**src/rtl/alu_step_sequencer_if.sv**
```systemverilog
// Control/datapath bundle between the hardwired step sequencer (master) and the bus datapath (slave).
interface alu_step_sequencer_if #(
    parameter int IR_W      = 32,
    parameter int OPC_W     = 5,
    parameter int REG_SEL_W = 4,
    parameter int CNT_W     = 16
);
    localparam int NUM_REGS = 2 ** REG_SEL_W;

    logic                Run;
    logic [IR_W-1:0]     IR;
    logic                MemReady;

    logic                PCout;
    logic                MARin;
    logic                Zin;
    logic                ZLOout;
    logic                PCin;
    logic                IncrementPC;
    logic                Read;
    logic                MDRin;
    logic                MDRout;
    logic                IRin;
    logic                Yin;
    logic [NUM_REGS-1:0] Rin;
    logic [NUM_REGS-1:0] Rout;
    logic [OPC_W-1:0]    ALUControl;
    logic                Done;
    logic                Illegal;
    logic                BusError;
    logic [CNT_W-1:0]    InstrCount;

    modport master (
        input  Run, IR, MemReady,
        output PCout, MARin, Zin, ZLOout, PCin, IncrementPC, Read, MDRin, MDRout, IRin, Yin,
        output Rin, Rout, ALUControl, Done, Illegal, BusError, InstrCount
    );

    modport slave (
        output Run, IR, MemReady,
        input  PCout, MARin, Zin, ZLOout, PCin, IncrementPC, Read, MDRin, MDRout, IRin, Yin,
        input  Rin, Rout, ALUControl, Done, Illegal, BusError, InstrCount
    );
endinterface

```
**src/rtl/alu_step_sequencer.sv**
```systemverilog
// Hardwired control-step sequencer: fetch (T0-T2) with memory-ready wait and timeout, then
// three-register ALU execute (T3-T5) with one-hot register selects decoded from IR.
module alu_step_sequencer #(
    parameter int IR_W        = 32,
    parameter int OPC_W       = 5,
    parameter int REG_SEL_W   = 4,
    parameter int ALU_OPS     = 16,
    parameter int MEM_TIMEOUT = 8,
    parameter int CNT_W       = 16
) (
    input  logic                 Clock,
    input  logic                 Reset,
    alu_step_sequencer_if.master bus
);
    localparam int NUM_REGS = 2 ** REG_SEL_W;
    localparam int WC_W     = $clog2(MEM_TIMEOUT + 1);

    localparam logic [WC_W-1:0]     WC_ZERO_C    = {WC_W{1'b0}};
    localparam logic [WC_W-1:0]     WC_ONE_C     = WC_W'(1);
    localparam logic [WC_W-1:0]     WC_TIMEOUT_C = WC_W'(MEM_TIMEOUT);
    localparam logic [OPC_W:0]      ALU_OPS_C    = (OPC_W + 1)'(ALU_OPS);
    localparam logic [NUM_REGS-1:0] SEL_ZERO_C   = {NUM_REGS{1'b0}};
    localparam logic [NUM_REGS-1:0] SEL_ONE_C    = NUM_REGS'(1);
    localparam logic [OPC_W-1:0]    OPC_ZERO_C   = {OPC_W{1'b0}};
    localparam logic [CNT_W-1:0]    CNT_ZERO_C   = {CNT_W{1'b0}};
    localparam logic [CNT_W-1:0]    CNT_ONE_C    = CNT_W'(1);

    localparam logic [2:0] S_IDLE = 3'd0;
    localparam logic [2:0] S_T0   = 3'd1;
    localparam logic [2:0] S_T1   = 3'd2;
    localparam logic [2:0] S_T2   = 3'd3;
    localparam logic [2:0] S_T3   = 3'd4;
    localparam logic [2:0] S_T4   = 3'd5;
    localparam logic [2:0] S_T5   = 3'd6;

    logic [2:0]           state_q,       state_d;
    logic [WC_W-1:0]      wait_cnt_q,    wait_cnt_d;
    logic                 bus_error_q,   bus_error_d;
    logic [CNT_W-1:0]     instr_count_q, instr_count_d;

    logic [OPC_W-1:0]     opcode_s;
    logic [REG_SEL_W-1:0] ra_s;
    logic [REG_SEL_W-1:0] rb_s;
    logic [REG_SEL_W-1:0] rc_s;
    logic                 legal_s;
    logic [WC_W-1:0]      wait_cnt_inc_s;

    // Fields are packed MSB-first: opcode, Ra, Rb, Rc
    assign opcode_s       = bus.IR[IR_W-1 -: OPC_W];
    assign ra_s           = bus.IR[IR_W-OPC_W-1 -: REG_SEL_W];
    assign rb_s           = bus.IR[IR_W-OPC_W-REG_SEL_W-1 -: REG_SEL_W];
    assign rc_s           = bus.IR[IR_W-OPC_W-2*REG_SEL_W-1 -: REG_SEL_W];
    assign legal_s        = ({1'b0, opcode_s} < ALU_OPS_C);
    assign wait_cnt_inc_s = wait_cnt_q + WC_ONE_C;

    assign bus.BusError   = bus_error_q;
    assign bus.InstrCount = instr_count_q;

    // Next-state, wait-counter, bus-error and retire-count computation
    always_comb begin
        state_d       = state_q;
        wait_cnt_d    = wait_cnt_q;
        bus_error_d   = bus_error_q;
        instr_count_d = instr_count_q;
        case (state_q)
            S_IDLE: begin
                if (bus.Run && !bus_error_q) begin
                    state_d = S_T0;
                end else begin
                    state_d = S_IDLE;
                end
            end
            S_T0: begin
                state_d    = S_T1;
                wait_cnt_d = WC_ZERO_C;
            end
            S_T1: begin
                if (bus.MemReady) begin
                    state_d = S_T2;
                end else if (wait_cnt_inc_s == WC_TIMEOUT_C) begin
                    wait_cnt_d  = wait_cnt_inc_s;
                    bus_error_d = 1'b1;
                    state_d     = S_IDLE;
                end else begin
                    wait_cnt_d = wait_cnt_inc_s;
                    state_d    = S_T1;
                end
            end
            S_T2: begin
                state_d = S_T3;
            end
            S_T3: begin
                // An illegal opcode ends the instruction here, without retiring it
                if (legal_s) begin
                    state_d = S_T4;
                end else if (bus.Run) begin
                    state_d = S_T0;
                end else begin
                    state_d = S_IDLE;
                end
            end
            S_T4: begin
                state_d = S_T5;
            end
            S_T5: begin
                instr_count_d = instr_count_q + CNT_ONE_C;
                if (bus.Run) begin
                    state_d = S_T0;
                end else begin
                    state_d = S_IDLE;
                end
            end
            default: begin
                state_d = S_IDLE;
            end
        endcase
    end

    // Moore strobe decode; execute-step selects follow the live IR fields
    always_comb begin
        bus.PCout       = 1'b0;
        bus.MARin       = 1'b0;
        bus.Zin         = 1'b0;
        bus.ZLOout      = 1'b0;
        bus.PCin        = 1'b0;
        bus.IncrementPC = 1'b0;
        bus.Read        = 1'b0;
        bus.MDRin       = 1'b0;
        bus.MDRout      = 1'b0;
        bus.IRin        = 1'b0;
        bus.Yin         = 1'b0;
        bus.Rin         = SEL_ZERO_C;
        bus.Rout        = SEL_ZERO_C;
        bus.ALUControl  = OPC_ZERO_C;
        bus.Done        = 1'b0;
        bus.Illegal     = 1'b0;
        case (state_q)
            S_IDLE: begin
                bus.Done = 1'b0;
            end
            S_T0: begin
                bus.PCout = 1'b1;
                bus.MARin = 1'b1;
                bus.Zin   = 1'b1;
            end
            S_T1: begin
                bus.ZLOout      = 1'b1;
                bus.PCin        = 1'b1;
                bus.IncrementPC = 1'b1;
                bus.Read        = 1'b1;
                bus.MDRin       = 1'b1;
            end
            S_T2: begin
                bus.MDRout = 1'b1;
                bus.IRin   = 1'b1;
            end
            S_T3: begin
                if (legal_s) begin
                    bus.Rout = SEL_ONE_C << rb_s;
                    bus.Yin  = 1'b1;
                end else begin
                    bus.Illegal = 1'b1;
                end
            end
            S_T4: begin
                bus.Rout       = SEL_ONE_C << rc_s;
                bus.Zin        = 1'b1;
                bus.ALUControl = opcode_s;
            end
            S_T5: begin
                bus.ZLOout = 1'b1;
                bus.Rin    = SEL_ONE_C << ra_s;
                bus.Done   = 1'b1;
            end
            default: begin
                bus.Done = 1'b0;
            end
        endcase
    end

    // Sequencer state registers; Reset overrides everything, including a sticky bus error
    always_ff @(posedge Clock) begin
        if (Reset) begin
            state_q       <= S_IDLE;
            wait_cnt_q    <= WC_ZERO_C;
            bus_error_q   <= 1'b0;
            instr_count_q <= CNT_ZERO_C;
        end else begin
            state_q       <= state_d;
            wait_cnt_q    <= wait_cnt_d;
            bus_error_q   <= bus_error_d;
            instr_count_q <= instr_count_d;
        end
    end
endmodule

```
**src/flat_wrapper.sv**
```systemverilog
// flat-port wrapper written by rule: the top's interface ports become plain ports
module alu_step_sequencer_flat 
#(
    parameter int IR_W        = 32,
    parameter int OPC_W       = 5,
    parameter int REG_SEL_W   = 4,
    parameter int ALU_OPS     = 16,
    parameter int MEM_TIMEOUT = 8,
    parameter int CNT_W       = 16
)
  (Clock, Reset, bus_Run, bus_IR, bus_MemReady, bus_PCout, bus_MARin, bus_Zin, bus_ZLOout, bus_PCin, bus_IncrementPC, bus_Read, bus_MDRin, bus_MDRout, bus_IRin, bus_Yin, bus_Rin, bus_Rout, bus_ALUControl, bus_Done, bus_Illegal, bus_BusError, bus_InstrCount);
  alu_step_sequencer_if #(.IR_W(IR_W), .OPC_W(OPC_W), .REG_SEL_W(REG_SEL_W), .CNT_W(CNT_W)) bus_i ();
  input  logic Clock;
  input  logic Reset;
  input wire logic [$bits(bus_i.Run)-1:0] bus_Run;
  input wire logic [$bits(bus_i.IR)-1:0] bus_IR;
  input wire logic [$bits(bus_i.MemReady)-1:0] bus_MemReady;
  output wire logic [$bits(bus_i.PCout)-1:0] bus_PCout;
  output wire logic [$bits(bus_i.MARin)-1:0] bus_MARin;
  output wire logic [$bits(bus_i.Zin)-1:0] bus_Zin;
  output wire logic [$bits(bus_i.ZLOout)-1:0] bus_ZLOout;
  output wire logic [$bits(bus_i.PCin)-1:0] bus_PCin;
  output wire logic [$bits(bus_i.IncrementPC)-1:0] bus_IncrementPC;
  output wire logic [$bits(bus_i.Read)-1:0] bus_Read;
  output wire logic [$bits(bus_i.MDRin)-1:0] bus_MDRin;
  output wire logic [$bits(bus_i.MDRout)-1:0] bus_MDRout;
  output wire logic [$bits(bus_i.IRin)-1:0] bus_IRin;
  output wire logic [$bits(bus_i.Yin)-1:0] bus_Yin;
  output wire logic [$bits(bus_i.Rin)-1:0] bus_Rin;
  output wire logic [$bits(bus_i.Rout)-1:0] bus_Rout;
  output wire logic [$bits(bus_i.ALUControl)-1:0] bus_ALUControl;
  output wire logic [$bits(bus_i.Done)-1:0] bus_Done;
  output wire logic [$bits(bus_i.Illegal)-1:0] bus_Illegal;
  output wire logic [$bits(bus_i.BusError)-1:0] bus_BusError;
  output wire logic [$bits(bus_i.InstrCount)-1:0] bus_InstrCount;
  assign bus_i.Run = bus_Run;
  assign bus_i.IR = bus_IR;
  assign bus_i.MemReady = bus_MemReady;
  assign bus_PCout = bus_i.PCout;
  assign bus_MARin = bus_i.MARin;
  assign bus_Zin = bus_i.Zin;
  assign bus_ZLOout = bus_i.ZLOout;
  assign bus_PCin = bus_i.PCin;
  assign bus_IncrementPC = bus_i.IncrementPC;
  assign bus_Read = bus_i.Read;
  assign bus_MDRin = bus_i.MDRin;
  assign bus_MDRout = bus_i.MDRout;
  assign bus_IRin = bus_i.IRin;
  assign bus_Yin = bus_i.Yin;
  assign bus_Rin = bus_i.Rin;
  assign bus_Rout = bus_i.Rout;
  assign bus_ALUControl = bus_i.ALUControl;
  assign bus_Done = bus_i.Done;
  assign bus_Illegal = bus_i.Illegal;
  assign bus_BusError = bus_i.BusError;
  assign bus_InstrCount = bus_i.InstrCount;
  alu_step_sequencer #(.IR_W(IR_W), .OPC_W(OPC_W), .REG_SEL_W(REG_SEL_W), .ALU_OPS(ALU_OPS), .MEM_TIMEOUT(MEM_TIMEOUT), .CNT_W(CNT_W)) u_core (.Clock(Clock), .Reset(Reset), .bus(bus_i));
endmodule
```
**config.mk**
```make
export PLATFORM = ihp-sg13g2
export DESIGN_NAME = alu_step_sequencer_flat
export DESIGN_NICKNAME = d
export VERILOG_FILES = /design/src/rtl/alu_step_sequencer_if.sv /design/src/rtl/alu_step_sequencer.sv /design/src/flat_wrapper.sv
export SDC_FILE = /design/constraint.sdc
export NUM_CORES = 1
export LEC_CHECK = 0
export BUFFER_PORTS_ARGS = -buffer_cell sg13g2_buf_2
export CAP_MARGIN = 40
export CORE_ASPECT_RATIO = 0.6
export CORE_UTILIZATION = 25
export CTS_CLUSTER_DIAMETER = 120
export DETAILED_ROUTE_END_ITERATION = 7
export PLACE_DENSITY = 0.58
export SYNTH_ARGS = -nofsm -noshare
export SYNTH_HDL_FRONTEND = slang
export SYNTH_SLANG_ARGS = --single-unit
```
**constraint.sdc**
```tcl
create_clock -name Clock -period 3.2 [get_ports Clock]
set_input_delay 0.32 -clock Clock [delete_from_list [all_inputs] [get_ports Clock]]
set_output_delay 0.32 -clock Clock [all_outputs]
set_load 0.005 [all_outputs]
```
==> results.py, run 1 <==
metrics = {
    "logic_synthesis": {
        "netlist_top_cells_area": "dfrbpq_1 37%, o21ai_1 7.4%, nor2_1 6.9%",
        "yosysWarnings": 1,
        "synth_cell_types": 32,
        "synth_area_leader_cell": "dfrbpq_1",
        "synth_top_area_share_pct": 37.1,
        "synth-seq-cells": 24,
        "syn_area_um2": 3170,
        "synth_seq_area_share_pct": 37.1,
        "syn_avg_cell_area_um2": 13.4,
        "netlist_instances": 237,
    },
    "floorplan": {
        "core_area_um2": 12100,
        "start_util_pct": 26.3,
        "tap_cells": 0,
        "rows": 22,
        "die_y_um": 122,
        "die_area_um2": 22000,
        "die_x_um": 180,
        "ioPinCount": 103,
    },
    "cells_and_area": {
        "multi_input_area_um2": 1800,
        "fin_util_pct": 34.8,
        "fillCellCount": 820,
        "drive_gt1_share_pct": 27.6,
        "area_delta_synth_final_pct": 32.3,
        "regArea_um2": 1180,
        "num_antenna_cells": 0,
        "fin_nets": 386,
    },
    "setup_path": {
        "path_depth": 5,
        "cpPeakStageDelay_ns": 0.26,
        "reg2reg_depth": 5,
        "critical_path.endpoint_type": "primary output",
        "crit_path_top_delay_cell": "nand3b_1",
        "crit_start": "u_core.state_q[1]$_SDFF_PP0_",
        "r2r-end": "u_core.bus.InstrCount[12]$_SDFFE_PP0P_",
        "path_max_fanout": 8,
        "startpoint_type": "flop",
        "cp_top_family": "simple AND/OR/NAND/NOR gates",
        "critPathCapture": "bus_Rout[8]",
        "reg2reg_from": "u_core.state_q[2]$_SDFF_PP0_",
        "required_ns": 2.88,
        "crit_chain": "nand2b_1 > nor2_2 > nand3b_1 > o21ai_1 > buf_2",
        "reg2reg_slack_ns": 1.71,
        "worst-path-buf-inv": 1,
        "critPathArrivalTime_ns": 1.31,
        "path_class": "reg2out",
    },
    "timing": {
        "rsz0062_at_grt": "false",
        "fin_skew_ns": 0.00250,
        "hold_viol_final": 0,
        "drv_slew": 0,
        "min_period_ns": 1.63,
        "fmax_mhz": 613,
        "max-slew-margin-rel_pct": 84.8,
        "whs_ns": 0.317,
        "setup_slack_ns": 1.57,
        "setup_viol": 0,
        "finalCritPeriodShare_pct": 51.0,
        "drv_fanout": 0,
        "tns_ns": 0,
        "tightest_slew_ns": 0.382,
    },
    "clock_tree": {
        "cts_tree": "built",
        "cts_num_sinks": 24,
        "worstSkewPairLatency_ns": 0.14,
        "postCtsSetupBuffers": 0,
        "post_cts_resize_count": 0,
        "clock_path_buffers": 2,
        "cts_htree_levels": 2,
        "clockRootBuffer": "buf_8",
        "numCtsBuffers": 5,
        "clk_transition_reported_paths_ns": 0.03,
        "cts-hold-fix-buffers": 0,
    },
    "hold_path": {
        "min_path_type": "reg2reg",
    },
    "power": {
        "power_uw": 658,
        "ir_drop_mv": 0.955,
        "power_leakage_uw": 0.506,
        "p_per_area_nw_per_um2": 157,
    },
    "outcome": {
        "outcome": "completed",
    },
    "detailed_routing": {
        "wl_per_cell_um": 23.4,
        "ant_nets": 0,
        "drt-initial-drc-count": 82,
        "vias": 1921,
        "drt-pass1-iter-count": 5,
        "vias_per_cell": 5.52,
        "routed_wl_mm": 8.14,
        "drc": 0,
    },
    "run": {
        "maxCapViolCount": 0,
    },
    "place": {
        "portBuffers": 87,
        "dp_slack_ns": 1.69,
        "dpl.hpwl_mm": 6.90,
        "routabilityCongestion": 0.551,
    },
    "global_route": {
        "overflow": 0,
        "grt_max_degree": 9,
        "grt_pass1_wl_mm": 12.4,
        "track_usage_pct": 4.86,
        "grt_pass1_vias": 1938,
        "antenna_found_initial": 0,
    },
}
state kept, by name, summed over array words and instances, names as in the netlist:
register               flops
u_core.bus.BusError        1
u_core.state_q             3
u_core.bus.InstrCount     16
u_core.wait_cnt_q          4
synth_stat cells:
cell,instances
nor4_1,3
buf_1,9
inv_1,11
nand3b_1,3
or2_1,4
nand2b_2,1
nand2b_1,13
inv_2,1
buf_8,1
a21o_1,1
and4_1,4
and4_2,1
and2_1,10
nor3_1,8
xnor2_1,3
nand2_1,17
or4_1,3
mux2_1,3
buf_2,3
or3_1,4
nand3_1,9
o21ai_1,26
nand4_1,12
a21oi_1,13
nor2_2,1
and3_1,1
nor2b_1,11
tiehi,1
dfrbpq_1,24
a221oi_1,1
xor2_1,5
nor2_1,30
per-stage QoR:
stage	cells	cell area, um^2
floorplan	260	3330
global placement	343	4070
detailed placement	343	4070
CTS	348	4190
global route	348	4190
finish	348	4190
cell families after synthesis:
kind of cell / count (synthesis) / share of synthesized area (%)
and+or+nand+nor: 135 / 39.4
AOI/OAI and AO/OA: 41 / 12.0
buffers and inverters: 25 / 5.79
DFF: 24 / 37.1
xor gates and xnor gates: 8 / 3.67
muxes: 3 / 1.72
other: 1 / 0.229
how the worst min path moves through the flow:
| stage | startpoint | endpoint | slack [ns] | cells past startpoint |
|---|---|---|---|---|
| final | u_core.bus.BusError$_SDFFE_PP0P_ | u_core.bus.BusError$_SDFFE_PP0P_ | 0.32 | 2 |
| after global routing | u_core.wait_cnt_q[2]$_SDFFE_PP0P_ | u_core.wait_cnt_q[2]$_SDFFE_PP0P_ | 0.34 | 2 |
| after CTS | u_core.bus.BusError$_SDFFE_PP0P_ | u_core.bus.BusError$_SDFFE_PP0P_ | 0.32 | 2 |
| after detailed placement | u_core.wait_cnt_q[2]$_SDFFE_PP0P_ | u_core.wait_cnt_q[2]$_SDFFE_PP0P_ | 0.32 | 2 |
| after global placement | u_core.bus.BusError$_SDFFE_PP0P_ | u_core.bus.BusError$_SDFFE_PP0P_ | 0.31 | 2 |
| after floorplan | u_core.wait_cnt_q[2]$_SDFFE_PP0P_ | u_core.wait_cnt_q[2]$_SDFFE_PP0P_ | 0.29 | 2 |
placed cells by master, fill, tap and decap left out, drive strengths merged, types with 5 or more instances in the layout:
master	n
o21ai	26
nor2b	11
nor2	31
nand3	9
nand4	12
nor3	8
nand2	17
xor2	5
and2	10
a21oi	13
tiehi	24
and4	5
buf	101
nand2b	14
inv	12
dfrbpq	24
tightest hold or removal path: stages, from the launching register on:
cell and delay [ns]:
dfrbpq_1 0.19, nor2_1 0.06, nor2_1 0.03
report_power, final:
part,internal (uW),switching (uW)
combinational,22.8,34.3
sequential,410,3.33
clock,115,71.0
routing by layer:
metal   GRT usage, %  vias to the layer above  routed length, um
Metal4             0                        2                112
Metal2          11.6                      865               4250
Metal1             -                     1030                  -
Metal5             0                        -                  0
Metal3          8.33                       24               3780
final cells by class:
cell class / instances / area share, %
tie cells: 24 / 4.16
multi-input cells: 187 / 43.0
flip-flops and latches: 24 / 28.1
repair buffers: 96 / 20.4
clock buffers: 5 / 2.82
inverters: 12 / 1.60
(Power assumes the default switching activity.)
==> run 2: changes to the inputs <==
- clock period: 3.2 -> 1.63 ns (I/O delays scaled with it)
==> run 2 against run 1 <==
Compared with the run above:
- routed wire length is 3.0% higher
- critical path depth is 1 higher
- die area stayed put
- first-iteration DRC count is 23% lower
- global-route usage is 0.23 points higher
- sequential power is 96% higher
- sequential share of layout area is 0.21 points lower
- hold slack worse by 0.15 ns
- critical path type unchanged
==> results.py, run 2 (synthesis results as in run 1) <==
metrics = {
    "place": {
        "portBuffers": 87,
        "post_dp_cell_area_um2": 4090,
        "routabilityCongestion": 0.551,
        "dp_slack_ns": 0.284,
        "dpl.hpwl_mm": 7.09,
    },
    "cells_and_area": {
        "fin_nets": 389,
        "largest_reg_flops": 16,
        "most-common-layout-cells": "88 x buf_2, 30 x nor2_1, 26 x o21ai_1",
        "num_antenna_cells": 0,
        "area_delta_synth_final_pct": 33.3,
        "layout_commonest_cell": "buf_2",
        "fin_util_pct": 35.0,
        "drive_gt1_share_pct": 27.9,
        "fin_area_um2": 4220,
        "fillCellCount": 828,
    },
    "detailed_routing": {
        "routed_wl_mm": 8.39,
        "wl_per_cell_um": 23.9,
        "drt-initial-drc-count": 63,
        "drc": 0,
        "drt-pass1-iter-count": 4,
        "vias_per_cell": 5.54,
        "ant_nets": 0,
        "vias": 1946,
    },
    "setup_path": {
        "crit_path_top_delay_cell": "nor4_1",
        "critPathMostFrequentCell": "buf_2",
        "critical_path.endpoint_type": "primary output",
        "cpPeakStageDelay_ns": 0.33,
        "critPathArrivalTime_ns": 1.29,
        "path_max_fanout": 7,
        "crit_chain": "buf_2 > nand2b_1 > nor4_1 > nand3_1 > o21ai_1 > buf_2",
        "startpoint_type": "flop",
        "required_ns": 1.47,
        "path_class": "reg2out",
    },
    "timing": {
        "drv_slew": 0,
        "tightest_slew_ns": 0.379,
        "drv_fanout": 0,
        "min_period_ns": 1.45,
        "setup_viol": 0,
        "fin_skew_ns": 0.00251,
        "setup_slack_ns": 0.177,
        "fmax_mhz": 688,
        "rsz0062_at_grt": "false",
        "hold_viol_final": 0,
        "tns_ns": 0,
        "max-slew-margin-rel_pct": 84.9,
        "finalCritPeriodShare_pct": 89.2,
    },
    "outcome": {
        "outcome": "completed",
    },
    "clock_tree": {
        "clockRootBuffer": "buf_8",
        "cts_num_sinks": 24,
        "cts-hold-fix-buffers": 0,
        "cts_htree_levels": 2,
        "worstSkewPairLatency_ns": 0.14,
        "clock_path_buffers": 2,
        "numCtsBuffers": 5,
        "clk_transition_reported_paths_ns": 0.03,
        "cts_tree": "built",
    },
    "global_route": {
        "grt_pass1_vias": 2014,
        "antenna_found_initial": 0,
        "grt_max_degree": 9,
        "overflow": 0,
        "track_usage_pct": 5.09,
        "grt_pass1_wl_mm": 13.0,
    },
    "power": {
        "ir_drop_mv": 3.00,
        "power_leakage_uw": 0.504,
        "p_per_area_nw_per_um2": 307,
        "power_uw": 1290,
    },
    "floorplan": {
        "start_util_pct": 26.3,
        "core_area_um2": 12100,
        "ioPinCount": 103,
        "die_area_um2": 22000,
        "die_y_um": 122,
        "tap_cells": 0,
        "die_x_um": 180,
        "rows": 22,
    },
    "run": {
        "maxCapViolCount": 0,
    },
    "hold_path": {
        "min_path_type": "in2reg",
    },
}
## run 2: changes by cell type in the layout (fill, tap and decap cells not counted), sizes merged
cell / delta
buf: +3
## run 2: power breakdown
group | internal (uW) | switching [uW]
clock | 226 | 141
combinational | 45.3 | 68.2
sequential | 806 | 6.74
total | 1080 | 216
## run 2: critical path, delay by kind of cell (launching register included)
kind / cells / cell delay (ns)
compound gates: 1 / 0.06
buf+inv: 2 / 0.24
flops: 1 / 0.24
simple gates: 3 / 0.61
## run 2: layer usage
layer,up-vias,wire [um],track usage (%)
Metal1,1034,-,-
Metal2,895,4500,12.4
Metal3,17,3840,8.50
Metal4,0,48,0
Metal5,-,0,0
## run 2: final cells by class
| class | count | area (um^2) | share of cell area (%) |
|---|---|---|---|
| multi-input combinational | 187 | 1800 | 42.6 |
| sequential | 24 | 1180 | 27.9 |
| timing repair buffer | 99 | 885 | 21.0 |
| tie | 24 | 174 | 4.13 |
| clock buffer | 5 | 118 | 2.79 |
| inverter | 12 | 67.1 | 1.59 |
## run 2: path summary, 6_finish.rpt
kind         slack, ns                         startpoint  cells after the start                                      to
max               0.18       u_core.state_q[2]$_SDFF_PP0_                      6                            bus_Rout[13]
max reg2reg       0.33       u_core.state_q[2]$_SDFF_PP0_                      4  u_core.bus.InstrCount[12]$_SDFFE_PP0P_
min reg2reg       0.32  u_core.wait_cnt_q[2]$_SDFFE_PP0P_                      2       u_core.wait_cnt_q[2]$_SDFFE_PP0P_
min               0.17                              Reset                      2   u_core.bus.InstrCount[6]$_SDFFE_PP0P_
## run 2: what timing repair did
item / CTS / global route
setup endpoints to repair: 0 / 2
gates resized for setup: 0 / 0
setup buffers: 0 / 1
## run 2: metrics by stage
| stage | hold slack [ns] | instances |
|---|---|---|
| floorplan | 0.290 | 260 |
| global placement | 0.311 | 345 |
| detailed placement | 0.313 | 345 |
| CTS | 0.158 | 350 |
| global route | 0.166 | 351 |
| finish | 0.165 | 351 |
==> run 3: changes to the inputs <==
- CORE_MARGIN: default -> 22
- MAX_ROUTING_LAYER: default -> Metal4
==> run 3 against run 2 <==
Compared with the run above:
- die area rose by 13%
- global-route usage rose by 1.5 points
- routed wire length rose by 8.1%
- power rose by 0.69%
- sequential share of layout area fell by 0.24 points
- clock power rose by 2%
- critical path depth did not move
- via count rose by 0.82%
- critical endpoint is now bus_Rout[5]
- register-to-register slack barely moved
==> results.py, run 3 (synthesis results as in run 1) <==
metrics = {
    "outcome": {
        "outcome": "completed",
    },
    "clock_tree": {
        "numCtsBuffers": 5,
        "cts_num_sinks": 24,
        "clockRootBuffer": "buf_8",
        "clk_transition_reported_paths_ns": 0.03,
        "cts_htree_levels": 2,
        "cts-hold-fix-buffers": 0,
        "clock_path_buffers": 2,
        "cts_tree": "built",
        "worstSkewPairLatency_ns": 0.14,
    },
    "setup_path": {
        "path_max_fanout": 8,
        "critPathCapture": "bus_Rout[5]",
        "r2r-end": "u_core.bus.InstrCount[12]$_SDFFE_PP0P_",
        "reg2reg_from": "u_core.state_q[2]$_SDFF_PP0_",
        "required_ns": 1.47,
        "critical_path.endpoint_type": "primary output",
        "path_class": "reg2out",
        "crit_start": "u_core.state_q[2]$_SDFF_PP0_",
        "critPathArrivalTime_ns": 1.30,
        "reg2reg_depth": 4,
        "reg2reg_slack_ns": 0.32,
        "startpoint_type": "flop",
    },
    "place": {
        "portBuffers": 87,
        "dp_slack_ns": 0.258,
        "dpl.hpwl_mm": 7.59,
        "routabilityCongestion": 0.715,
    },
    "global_route": {
        "grt_max_degree": 9,
        "grt_pass1_vias": 2038,
        "overflow": 0,
        "grt_pass1_wl_mm": 13.6,
        "track_usage_pct": 6.61,
        "antenna_found_initial": 0,
    },
    "timing": {
        "finalCritPeriodShare_pct": 90.0,
        "rsz0062_at_grt": "false",
        "tightest_slew_ns": 0.338,
        "min_period_ns": 1.47,
        "drv_fanout": 0,
        "max-slew-margin-rel_pct": 86.5,
        "setup_slack_ns": 0.163,
        "fmax_mhz": 682,
        "tns_ns": 0,
        "hold_viol_final": 0,
        "drv_slew": 0,
        "setup_viol": 0,
        "fin_skew_ns": 0.00261,
    },
    "detailed_routing": {
        "wl_metal2_mm": 4.89,
        "wl_per_cell_um": 25.8,
        "vias_per_cell": 5.57,
        "wl_metal3_mm": 3.98,
        "drt-pass1-iter-count": 4,
        "drt-initial-drc-count": 66,
        "ant_nets": 0,
        "vias": 1962,
        "dr_wl_metal4_um": 193,
        "routed_wl_mm": 9.07,
        "drc": 0,
    },
    "cells_and_area": {
        "largest_reg_flops": 16,
        "most-common-layout-cells": "88 x buf_2, 30 x nor2_1, 26 x o21ai_1",
        "regArea_um2": 1180,
        "layout_commonest_cell": "buf_2",
        "fillCellCount": 819,
        "num_antenna_cells": 0,
        "fin_nets": 390,
        "multi_input_area_um2": 1820,
        "area_delta_synth_final_pct": 34.4,
        "drive_gt1_share_pct": 28.7,
    },
    "run": {
        "maxCapViolCount": 0,
    },
    "hold_path": {
        "min_path_type": "in2reg",
        "whs_path_depth": 2,
    },
    "floorplan": {
        "die_area_um2": 24800,
        "ioPinCount": 103,
        "die_y_um": 131,
        "start_util_pct": 26.3,
        "core_area_um2": 12100,
        "tap_cells": 0,
        "rows": 22,
        "die_x_um": 189,
    },
    "power": {
        "p_per_area_nw_per_um2": 306,
        "ir_drop_mv": 5.08,
        "power_leakage_uw": 0.502,
    },
}
## run 3: changes by cell type in the layout (fill, tap and decap cells not counted)
cell | before | now
nor4_1 | 3 | 1
buf_4 | 1 | 2
nor4_2 | 0 | 2
## run 3: worst min-delay path by stage
| stage | start | end | slack [ns] |
|---|---|---|---|
| after global routing | Reset | u_core.bus.InstrCount[9]$_SDFFE_PP0P_ | 0.18 |
| after detailed placement | u_core.wait_cnt_q[2]$_SDFFE_PP0P_ | u_core.wait_cnt_q[2]$_SDFFE_PP0P_ | 0.32 |
| after global placement | u_core.wait_cnt_q[2]$_SDFFE_PP0P_ | u_core.wait_cnt_q[2]$_SDFFE_PP0P_ | 0.31 |
| after CTS | Reset | u_core.bus.InstrCount[9]$_SDFFE_PP0P_ | 0.17 |
| after floorplan | u_core.wait_cnt_q[2]$_SDFFE_PP0P_ | u_core.wait_cnt_q[2]$_SDFFE_PP0P_ | 0.29 |
| final | Reset | u_core.bus.InstrCount[9]$_SDFFE_PP0P_ | 0.17 |
## run 3: per-layer routing
layer   global-route usage (%)  part of all wire (%)  up-vias
Metal5                       -                     0        -
Metal4                   0.270                   2.1        0
Metal3                    7.59                    44       32
Metal2                    11.7                    54      895
Metal1                       -                     -     1035
## run 3: metrics by stage
stage	hold WS, ns	cells	util [%]	total power [uW]	instance area [um^2]
final	0.174	352	35.3	1300	4260
after global routing	0.178	352	35.3	1350	4260
after CTS	0.172	350	34.9	1310	4210
after detailed placement	0.315	345	33.9	933	4090
after global placement	0.313	345	33.9	931	4090
after floorplan	0.290	260	-	880	3330
## run 3: cell type report
| class | count | area share [%] |
|---|---|---|
| Sequential cell | 24 | 27.6 |
| Multi-Input combinational cell | 187 | 42.8 |
| Inverter | 12 | 1.58 |
| Clock buffer | 5 | 2.77 |
| Timing Repair Buffer | 100 | 21.1 |
| Tie cell | 24 | 4.09 |
## run 3: critical path: stages, from the launching register on
cell	delay, ns
dfrbpq_1	0.25
buf_2	0.16
inv_1	0.11
nor2_2	0.16
nand3b_1	0.23
o21ai_1	0.14
buf_2	0.11
## run 3: power by group
part / switching (uW) / internal [uW]
Sequential: 6.56 / 806
Clock: 146 / 226
Combinational: 71.7 / 45.4
## run 3: what timing repair did
| item | CTS | global route |
|---|---|---|
| gates resized for setup | 0 | 2 |
| setup buffers | 0 | 2 |
| endpoints found under the setup margin | 0 | 6 |
